`src/rtl/dmem_arbiter.sv`:
```
// dmem_arbiter: shares the single-port data memory between the CPU MM stage and a host port,
// CPU first, with a saturating wait counter that forces a one-cycle CPU stall for the host.
module dmem_arbiter #(
  parameter int ADDR_W   = 12,
  parameter int DATA_W   = 32,
  parameter int MAX_WAIT = 8
) (
  input  logic              clk,
  input  logic              rst_n,
  input  logic              cpu_re,
  input  logic              cpu_we,
  input  logic [ADDR_W-1:0] cpu_addr,
  input  logic [DATA_W-1:0] cpu_wdata,
  output logic              cpu_stall,
  output logic              cpu_rvalid,
  output logic [DATA_W-1:0] cpu_rdata,
  input  logic              host_hold,
  input  logic              host_req,
  input  logic              host_we,
  input  logic [ADDR_W-1:0] host_addr,
  input  logic [DATA_W-1:0] host_wdata,
  output logic              host_gnt,
  output logic              host_rvalid,
  output logic [DATA_W-1:0] host_rdata,
  output logic [ADDR_W-1:0] mem_addr,
  output logic              mem_we,
  output logic [DATA_W-1:0] mem_in,
  input  logic [DATA_W-1:0] mem_out
);
  typedef enum logic [1:0] {OWN_NONE, OWN_CPU, OWN_HOST} own_t;
  own_t       rd_own, rd_own_nxt;
  logic [7:0] wait_cnt, wait_nxt;
  logic       cpu_act, wait_full;
  always_comb begin
    cpu_act    = cpu_re | cpu_we;
    wait_full  = wait_cnt == 8'(MAX_WAIT);
    host_gnt   = rst_n & host_req & (!cpu_act | host_hold | wait_full);
    cpu_stall  = rst_n & cpu_act & (host_gnt | host_hold);
    mem_addr   = host_gnt ? host_addr : cpu_addr;
    mem_in     = host_gnt ? host_wdata : cpu_wdata;
    mem_we     = host_gnt ? host_we : rst_n & cpu_we & !cpu_stall;
    wait_nxt   = (host_gnt | !host_req) ? 8'd0 : wait_full ? wait_cnt : wait_cnt + 8'd1;
    rd_own_nxt = (host_gnt & !host_we) ? OWN_HOST :
                 (cpu_re & !cpu_we & !cpu_stall) ? OWN_CPU : OWN_NONE;
  end
  // An async reset drops any read still in flight, so its rvalid never appears.
  always_ff @(posedge clk or negedge rst_n) begin
    if (!rst_n) begin
      wait_cnt <= 8'd0;
      rd_own   <= OWN_NONE;
    end else begin
      wait_cnt <= wait_nxt;
      rd_own   <= rd_own_nxt;
    end
  end
  assign cpu_rvalid  = rd_own == OWN_CPU;
  assign host_rvalid = rd_own == OWN_HOST;
  assign cpu_rdata   = mem_out;
  assign host_rdata  = mem_out;
endmodule

```
`config.mk`:
```
export PLATFORM = asap7
export DESIGN_NAME = dmem_arbiter
export DESIGN_NICKNAME = d
export VERILOG_FILES = /design/src/rtl/dmem_arbiter.sv
export SDC_FILE = /design/constraint.sdc
export NUM_CORES = 1
export LEC_CHECK = 0
export BUFFER_PORTS_ARGS = -buffer_cell BUFx2_ASAP7_75t_R
export CORE_UTILIZATION = 28
export CORNER = TC
export DETAILED_ROUTE_END_ITERATION = 10
export PLACE_DENSITY_LB_ADDON = 0.15
export SLEW_MARGIN = 30
export SYNTH_ARGS = -nofsm -noshare
export SYNTH_HDL_FRONTEND = slang
export SYNTH_SLANG_ARGS = --single-unit
```
`constraint.sdc`:
```
# times in ps, capacitances in fF
create_clock -name clk -period 320 [get_ports clk]
set_input_delay 48 -clock clk [delete_from_list [all_inputs] [get_ports clk]]
set_output_delay 48 -clock clk [all_outputs]
set_load 3 [all_outputs]
```
==> results of run 1 <==
[worst register-to-register path, stage by stage (launching register included)]
cell         delay (ps)
DFFASRHQNx1          65
BUFx3                29
OR5x1                60
OR3x1                39
XOR2x2               36
AND2x2               19
[layout make-up]
cell class | instances | area share, %
Inverter | 7 | 0.867
Sequential cell | 10 | 10.7
Timing Repair Buffer | 161 | 42.3
Tie cell | 10 | 1.24
Tap cell | 68 | 5.61
Multi-Input combinational cell | 127 | 38.1
Clock buffer | 4 | 1.11
[per-stage QoR]
step	utilization (%)	power, mW	std cells
2_1_floorplan	-	0.105	238
3_3_place_gp	36.8	0.117	376
3_5_place_dp	36.8	0.117	376
4_1_cts	40.9	0.169	385
5_1_grt	41.2	0.175	387
6_report	41.2	0.168	387
[where the power goes]
group | leakage, nW | switching, mW | internal [mW]
Sequential | 1.46 | 0.000630 | 0.0233
Combinational | 32.8 | 0.0451 | 0.0663
Clock | 0.443 | 0.0130 | 0.0200
Total | 34.7 | 0.0587 | 0.110
[timing repair]
action / 4_1_cts / 5_1_grt
pin swaps: 5 / 5
endpoints found under the setup margin: 47 / 47
gates resized for setup: 84 / 1
cloned: 3 / 0
setup buffers: 2 / 2
[per-layer routing]
metal / track usage [%] / vias to the layer above / share of wire [%] / routed length [um]
M7: 0 / - / 0 / 0
M6: 1.07 / 0 / 1.2 / 9
M5: 4.67 / 44 / 12 / 92
M4: 2.49 / 140 / 12 / 90
M3: 13.0 / 187 / 43 / 327
M2: 12.9 / 1136 / 32 / 242
M1: - / 923 / - / -
[flip-flops by register name, indices dropped and copies added (netlist names)]
signal and count:
wait_cnt 8, rd_own 2
[final timing paths]
| path | endpoint | cells past startpoint | from | slack, ps |
|---|---|---|---|---|
| worst max-delay path | mem_in[17] | 6 | wait_cnt[0] | -23 |
| worst min-delay path | wait_cnt[1] | 2 | rst_n | 18 |
| worst max register to register | wait_cnt[7] | 5 | wait_cnt[0] | 58 |
| worst min register to register | wait_cnt[4] | 2 | wait_cnt[4] | 75 |
| max in group asynchronous | wait_cnt[2] | 2 | rst_n | 285 |
| min in group clk | rd_own[1] | 2 | host_we | 19 |
[logic make-up after synthesis]
family | Yosys count | synth area share, %
xor gates and xnor gates | 2 | 1.30
DFF | 10 | 15.4
and+or+nand+nor | 30 | 12.0
AOI/OAI and AO/OA | 95 | 41.4
buffers and inverters | 91 | 29.7
other | 1 | 0.178
[cells in the mapped netlist]
master,count
BUFx2,76
OA211x2,45
AO21x2,30
AO21x1,16
DFFASRHQNx1,10
INVx1,7
AND2x2,6
AND3x1,6
BUFx6f,4
NAND2x1,4
NOR2x1,4
BUFx12f,3
OR2x2,3
OR3x1,3
OAI21x1,2
XOR2x2,2
AND4x1,1
AND5x2,1
BUFx3,1
NOR3x1,1
OA21x2,1
OAI22x1,1
OR5x1,1
TIEHIx1,1
==> flow_metrics.tcl, run 1 <==
set metrics [dict create \
    multi_input_comb_area_um2 13.5 \
    rsz0062_at_grt "true" \
    p_leak_nw 34.7 \
    period_share_pct 107 \
    critPathLaunchType "register" \
    required_ps 272 \
    io_pins 240 \
    post_drt_wl_per_cell_um 1.97 \
    yosysTopAreaCellShare_pct 22.5 \
    max_freq_ghz 2.92 \
    clock_skew_ps 2.26 \
    layout_common_cells "99 x BUFx2, 45 x OA211x2, 36 x BUFx6f" \
    worstSetupPathType "reg -> out" \
    synth-seq-cells 10 \
    synth_area_leaders "BUFx2 23%, OA211x2 21%, DFFASRHQNx1 15%" \
    violations "negative setup slack" \
    arrival_ps 295 \
    final-setup-viol-count 47 \
    max-slew-margin-rel_pct 76.1 \
    cts_tree "done" \
    setup-tns-final_ps -878 \
    synth_warnings 1 \
    placed_area_um2 31.6 \
    root_buffer "BUFx2" \
    pre_cts_slack_ps 14.0 \
    crit_path_max_incr_delay_ps 63 \
    status "finished with violations" \
    drtIter0Drc 44 \
    fillers 470 \
    routed_wl_um 762 \
    tightest_slew_ps 76.5 \
    via_count 2430 \
    hold_class "in -> async" \
    layout_commonest_cell "BUFx2" \
    drtPass1Iterations 4 \
    path_delay_family "simple AND/OR/NAND/NOR gates" \
    clock_path_buffers 2 \
    areaGrowthSynthToFinish_pct 43.6 \
    synth-seq-area-share_pct 15.4 \
    regArea_um2 3.79 \
    hold_violations 0 \
    maxCapViolations 0 \
    start_util_pct 28.7 \
    synthCells 229 \
    timing.final.crit_period_ps 343 \
    numClockSinks 10 \
    postSynthAreaPerCell_um2 0.107 \
    hold_ws_ps 17.7 \
    final-max-slew-violation-count 0 \
    routed_via_density 6.28 \
    clock_latency_ps 40 \
    gp_congestion 0.550 \
    crit_chain "AND4x1, AND5x2, OAI21x1, BUFx3, AO21x2, BUFx6f" \
    dp_hpwl_um 597 \
    htree_levels 1 \
    setup_ws_ps -22.8 \
    port_buffers 143 \
    die_area_um2 129 \
    gr-usage-all-layers_pct 6.84 \
    grt_pass1_wl_mm 1.12 \
    final_area_um2 35.3 \
    grt_pass1_vias 2393 \
    cts_made_buffers 3 \
    die-width_um 11.4 \
    core-area_um2 85.8 \
    synth_area_leader_cell "BUFx2" \
    overflow 0 \
    ir_drop_v 0.00128 \
    diodes 0 \
    drc_errors 0 \
    drive_gt1_share_pct 79.3 \
    final_nets 447 \
    cts_hold_buffers 0 \
    clkTransAtPathRegs_ps 20 \
    end_kind "output port" \
    synthesis.area_um2 24.6 \
    synthDistinctLibCells 24 \
    worst-path-max-fanout 6 \
    critical_path.slowest_cell "DFFASRHQNx1" \
    drtAntennaViolNets 0 \
    grt_max_degree 49 \
    rows 34 \
    die_h_um 11.4 \
    worst-path-buf-inv 2 \
    power_density_nw_per_um2 4760 \
]
Power figures use the tool's default switching activity.
==> run 2: changes to the inputs <==
--- a/config.mk
+++ b/config.mk
@@ -9,7 +9,7 @@
 export CORE_UTILIZATION = 28
 export CORNER = TC
 export DETAILED_ROUTE_END_ITERATION = 10
-export PLACE_DENSITY_LB_ADDON = 0.15
+export PLACE_DENSITY = 0.66
 export SLEW_MARGIN = 30
 export SYNTH_ARGS = -nofsm -noshare
 export SYNTH_HDL_FRONTEND = slang
==> run 2 against run 1 <==
- the flow still finishes with violations (negative setup slack)
- non-clock buffer count rose by 2
- clock power fell by 1%
- via count rose by 3.7%
- cell count rose by 0.52%
- combinational power barely moved
- cell area fell by 1.2%
- wire length rose by 1.6%
- critical path depth rose by 1
- clock skew rose by 0.14 ps
- register-to-register slack improved by 3 ps
- global-route usage fell by 0.29 points
- hold slack improved by 0.68 ps
- critical path type unchanged
- largest cell class unchanged
==> flow_metrics.tcl, run 2 (synthesis gave the netlist of run 1 again) <==
set metrics [dict create \
    clock_latency_ps 39 \
    tightest_slew_ps 72.1 \
    hold_violations 0 \
    die-width_um 11.4 \
    drtPass1Iterations 5 \
    critPathLaunchType "register" \
    setup_ws_ps -21.9 \
    arrival_ps 294 \
    numClockSinks 10 \
    setup-tns-final_ps -843 \
    drtAntennaViolNets 0 \
    r2r_end "wait_cnt[7]" \
    p_leak_nw 33.9 \
    routed_wl_um 774 \
    gr-usage-all-layers_pct 6.55 \
    dp_hpwl_um 600 \
    max_freq_ghz 2.92 \
    routed_via_density 6.48 \
    overflow 0 \
    grt_pass1_wl_mm 1.09 \
    r2r_cells 5 \
    drive_gt1_share_pct 79.4 \
    start_util_pct 28.7 \
    cp-startpoint "wait_cnt[6]" \
    largest_reg_flops 8 \
    maxCapViolations 0 \
    diodes 0 \
    worstSetupPathType "reg -> out" \
    via_count 2520 \
    period_share_pct 107 \
    hold_class "in -> reg" \
    rows 34 \
    post_drt_wl_per_cell_um 1.99 \
    worst-path-max-fanout 9 \
    critical_path.slowest_cell "DFFASRHQNx1" \
    power_density_nw_per_um2 4720 \
    pre_cts_slack_ps 16.2 \
    ir_drop_v 0.00107 \
    die_h_um 11.4 \
    clock_skew_ps 2.40 \
    cts_made_buffers 3 \
    cts_tree "done" \
    regMostFlops "wait_cnt" \
    end_kind "output port" \
    layout_common_cells "107 x BUFx2, 45 x OA211x2, 30 x AO21x2, 30 x BUFx3, 28 x BUFx6f" \
    gp_congestion 0.563 \
    final-max-slew-violation-count 0 \
    drtIter0Drc 89 \
    grt_max_degree 40 \
    r2r_setup_slack_ps 62 \
    grt_pass1_vias 2388 \
    areaGrowthSynthToFinish_pct 42.0 \
    crit_chain "AND4x1, AND5x2, OAI21x1, BUFx6f, BUFx3, AO21x1, BUFx2" \
    clkTransAtPathRegs_ps 19 \
    timing.final.crit_period_ps 342 \
    drc_errors 0 \
    fillers 460 \
    die_area_um2 129 \
    final_nets 449 \
    max-slew-margin-rel_pct 77.5 \
    violations "negative setup slack" \
    root_buffer "BUFx2" \
    crit_path_max_incr_delay_ps 64 \
    required_ps 272 \
    clock_path_buffers 2 \
    final-setup-viol-count 47 \
    r2r_start "wait_cnt[0]" \
    core-area_um2 85.8 \
    io_pins 240 \
    largestRegisters "wait_cnt x8, rd_own x2" \
    crit_path_end "mem_addr[11]" \
    status "finished with violations" \
    rsz0062_at_grt "true" \
    layout_commonest_cell "BUFx2" \
    htree_levels 1 \
    port_buffers 143 \
]
-- run 2: cell types whose count changed in the layout (fill, tap and decap cells not counted), sizes merged --
| cell | previous run | this run |
|---|---|---|
| BUF | 165 | 167 |
-- run 2: worst max-delay path, delay by kind of cell, from the launching register on --
kind / cells / cell delay (ps)
and+or+nand+nor: 2 / 77
buffers and inverters: 3 / 75
DFF: 1 / 64
AOI/OAI and AO/OA: 2 / 36
-- run 2: final cells by class --
cell class / count / area, um^2 / share of cell area, %
repair buffers: 163 / 14.6 / 41.7
multi-input cells: 127 / 13.5 / 38.5
flip-flops and latches: 10 / 3.79 / 10.9
well taps: 68 / 1.98 / 5.68
tie cells: 10 / 0.437 / 1.25
clock buffers: 4 / 0.394 / 1.13
inverters: 7 / 0.306 / 0.877
-- run 2: through the flow --
| step | util [%] | hold WS, ps | instances | total power [mW] | instance area, um^2 |
|---|---|---|---|---|---|
| floorplan | - | 26.8 | 238 | 0.105 | 25.0 |
| global placement | 37.0 | 64.1 | 377 | 0.117 | 31.7 |
| detailed placement | 37.0 | 64.2 | 377 | 0.118 | 31.7 |
| CTS | 38.3 | 18.2 | 381 | 0.155 | 32.9 |
| global route | 40.7 | 17.5 | 389 | 0.171 | 34.9 |
| finish | 40.7 | 18.4 | 389 | 0.165 | 34.9 |
-- run 2: timing repair --
action | CTS | global route
pin swaps | 0 | 3
gates cloned | 0 | 6
setup buffers | 0 | 2
hold buffers | 0 | 0
setup endpoints to repair | 47 | 47
resized for setup | 26 | 44
-- run 2: power by group --
group          total [mW]  switching [mW]  internal, mW
logic               0.108          0.0449        0.0635
clock network      0.0326          0.0126        0.0199
registers          0.0239        0.000645        0.0233
total               0.165          0.0582         0.107
-- run 2: worst min path at each step --
stage	slack (ps)	startpoint	endpoint	depth (start not counted)
6_report	18	host_we	rd_own[1]	2
3_3_place_gp	64	host_we	rd_own[1]	2
2_1_floorplan	27	rst_n	rd_own[0]	0
3_5_place_dp	64	host_we	rd_own[1]	2
4_1_cts	18	host_we	rd_own[1]	2
5_1_grt	18	host_we	rd_own[1]	2
-- run 2: routing by layer --
metal / routed length (um) / global-route usage, % / share of wire [%] / up-vias
M7: 0 / 0 / 0 / -
M6: 4 / 0.460 / 0.52 / 0
M5: 91 / 5.36 / 12 / 21
M4: 102 / 2.30 / 13 / 152
M3: 324 / 11.7 / 42 / 212
M2: 252 / 12.8 / 33 / 1208
M1: - / - / - / 927
==> run 3: changes to the inputs <==
--- a/config.mk
+++ b/config.mk
@@ -9,7 +9,7 @@
 export CORE_UTILIZATION = 28
 export CORNER = TC
 export DETAILED_ROUTE_END_ITERATION = 10
-export PLACE_DENSITY = 0.66
+export PLACE_DENSITY = 0.76
 export SLEW_MARGIN = 30
 export SYNTH_ARGS = -nofsm -noshare
 export SYNTH_HDL_FRONTEND = slang
==> constraint.sdc (replaced) <==
# times in ps, capacitances in fF
create_clock -name clk -period 320 [get_ports clk]
set_input_delay 48 -clock clk [delete_from_list [all_inputs] [get_ports clk]]
set_output_delay 48 -clock clk [all_outputs]
set_load 1 [all_outputs]
==> run 3 against run 2 <==
- the run still ends with negative setup slack unresolved
- non-clock buffer count up 3
- setup slack better by 1.7 ps
- sequential power about the same
- global-route usage down 0.062 points
- sequential share of layout area up 0.32 points
- die area unchanged
- first-iteration DRC count down 54%
- count of clock-buffer cells in the layout down 1
- cell area down 2.8%
- power down 19%
- cell count up 0.51%
- highest routed layer unchanged
==> flow_metrics.tcl, run 3 (synthesis gave the netlist of run 1 again) <==
set metrics [dict create \
    die_area_um2 129 \
    layout_commonest_cell "BUFx2" \
    regArea_um2 3.79 \
    rows 34 \
    drtAntennaViolNets 0 \
    worst-path-max-fanout 6 \
    hold_class "in -> reg" \
    overflow 0 \
    via_count 2538 \
    post_drt_wl_per_cell_um 1.98 \
    clock_latency_ps 38 \
    layout_common_cells "103 x BUFx2, 57 x BUFx3, 45 x OA211x2" \
    core-area_um2 85.8 \
    io_pins 240 \
    end_kind "output port" \
    critical_path.slowest_cell "DFFASRHQNx1" \
    arrival_ps 292 \
    hold_ws_ps 19.9 \
    required_ps 272 \
    drive_gt1_share_pct 79.6 \
    crit_path_max_incr_delay_ps 64 \
    worst-path-buf-inv 2 \
    drc_errors 0 \
    port_buffers 143 \
    root_buffer "BUFx2" \
    start_util_pct 28.7 \
    routed_wl_um 774 \
    worstSetupPathType "reg -> out" \
    clock_skew_ps 2.23 \
    power_density_nw_per_um2 3950 \
    maxCapViolations 0 \
    period_share_pct 106 \
    final-max-slew-violation-count 0 \
    numClockSinks 10 \
    drtPass1Iterations 4 \
    gp_congestion 0.545 \
    dp_hpwl_um 607 \
    grt_pass1_vias 2436 \
    die-width_um 11.4 \
    timing.final.crit_period_ps 340 \
    grt_pass1_wl_mm 1.09 \
    areaGrowthSynthToFinish_pct 37.9 \
    p_leak_nw 32.6 \
    crit_chain "AND4x1, AND5x2, OAI21x1, BUFx10, AO21x2, BUFx3" \
    path_delay_family "simple AND/OR/NAND/NOR gates" \
    violations "negative setup slack" \
    cts_hold_buffers 0 \
    largest_reg_flops 8 \
    regMostFlops "wait_cnt" \
    clock_path_buffers 2 \
    diodes 0 \
    hold_violations 0 \
    clkTransAtPathRegs_ps 18 \
    grt_max_degree 34 \
    rsz0062_at_grt "true" \
    utilization_pct 39.6 \
    drtIter0Drc 41 \
    multi_input_comb_area_um2 13.5 \
    setup_ws_ps -20.2 \
    largestRegisters "wait_cnt x8, rd_own x2" \
    critPathLaunchType "register" \
    max_freq_ghz 2.94 \
    fillers 444 \
    ir_drop_v 0.000978 \
    final-setup-viol-count 46 \
    cts_made_buffers 3 \
    gr-usage-all-layers_pct 6.48 \
    tightest_slew_ps 72.8 \
    status "finished with violations" \
    die_h_um 11.4 \
    final_nets 452 \
    max-slew-margin-rel_pct 77.3 \
    htree_levels 1 \
    cts_tree "done" \
    routed_via_density 6.49 \
]
-- run 3: changes by cell type in the layout (fill, tap and decap cells not counted), sizes merged --
| cell | before | now |
|---|---|---|
| BUF | 167 | 169 |
-- run 3: power by group --
group	switching [mW]	total, mW	internal (mW)	leakage (nW)
registers	0.000627	0.0240	0.0233	1.46
clock network	0.0113	0.0210	0.00965	0.205
logic	0.0321	0.0891	0.0569	30.9
-- run 3: cell type report --
class	instances	area share, %
tie	10	1.29
clock buffer	3	0.645
sequential	10	11.2
tap	68	5.84
timing repair buffer	166	40.5
inverter	7	0.902
multi-input combinational	127	39.7
-- run 3: worst paths after layout --
path,endpoint,depth (start not counted),slack (ps),start
setup / recovery,mem_in[8],6,-20,wait_cnt[6]
hold / removal,rd_own[1],2,20,host_we
setup reg to reg,wait_cnt[7],5,59,wait_cnt[2]
hold reg to reg,wait_cnt[4],2,77,wait_cnt[4]
max in group asynchronous,wait_cnt[5],2,283,rst_n
min in group asynchronous,rd_own[0],2,21,rst_n
-- run 3: what timing repair did --
item                                   CTS  global route
gates resized for setup                 23            33
setup endpoints to repair               47            47
cloned                                   1             3
endpoints found under the hold margin    0             0
pin swaps                                0            10
setup buffers                            0             7
-- run 3: layer usage --
| metal | part of all wire (%) | wire (um) | GRT usage [%] |
|---|---|---|---|
| M6 | 0.78 | 6 | 0.665 |
| M2 | 30 | 235 | 12.0 |
| M4 | 14 | 107 | 2.46 |
| M7 | 0 | 0 | 0 |
| M5 | 11 | 88 | 4.74 |
| M3 | 43 | 336 | 12.4 |
-- run 3: metrics by stage --
step	worst slack [ps]	instances	power [mW]	area (um^2)	setup TNS, ps
floorplan	33.2	238	0.0827	25.0	0
global placement	24.8	377	0.105	31.6	0
detailed placement	20.2	377	0.106	31.6	0
CTS	-20.2	381	0.129	32.3	-778
global route	-29.2	391	0.140	33.9	-1155
finish	-20.2	391	0.134	33.9	-757
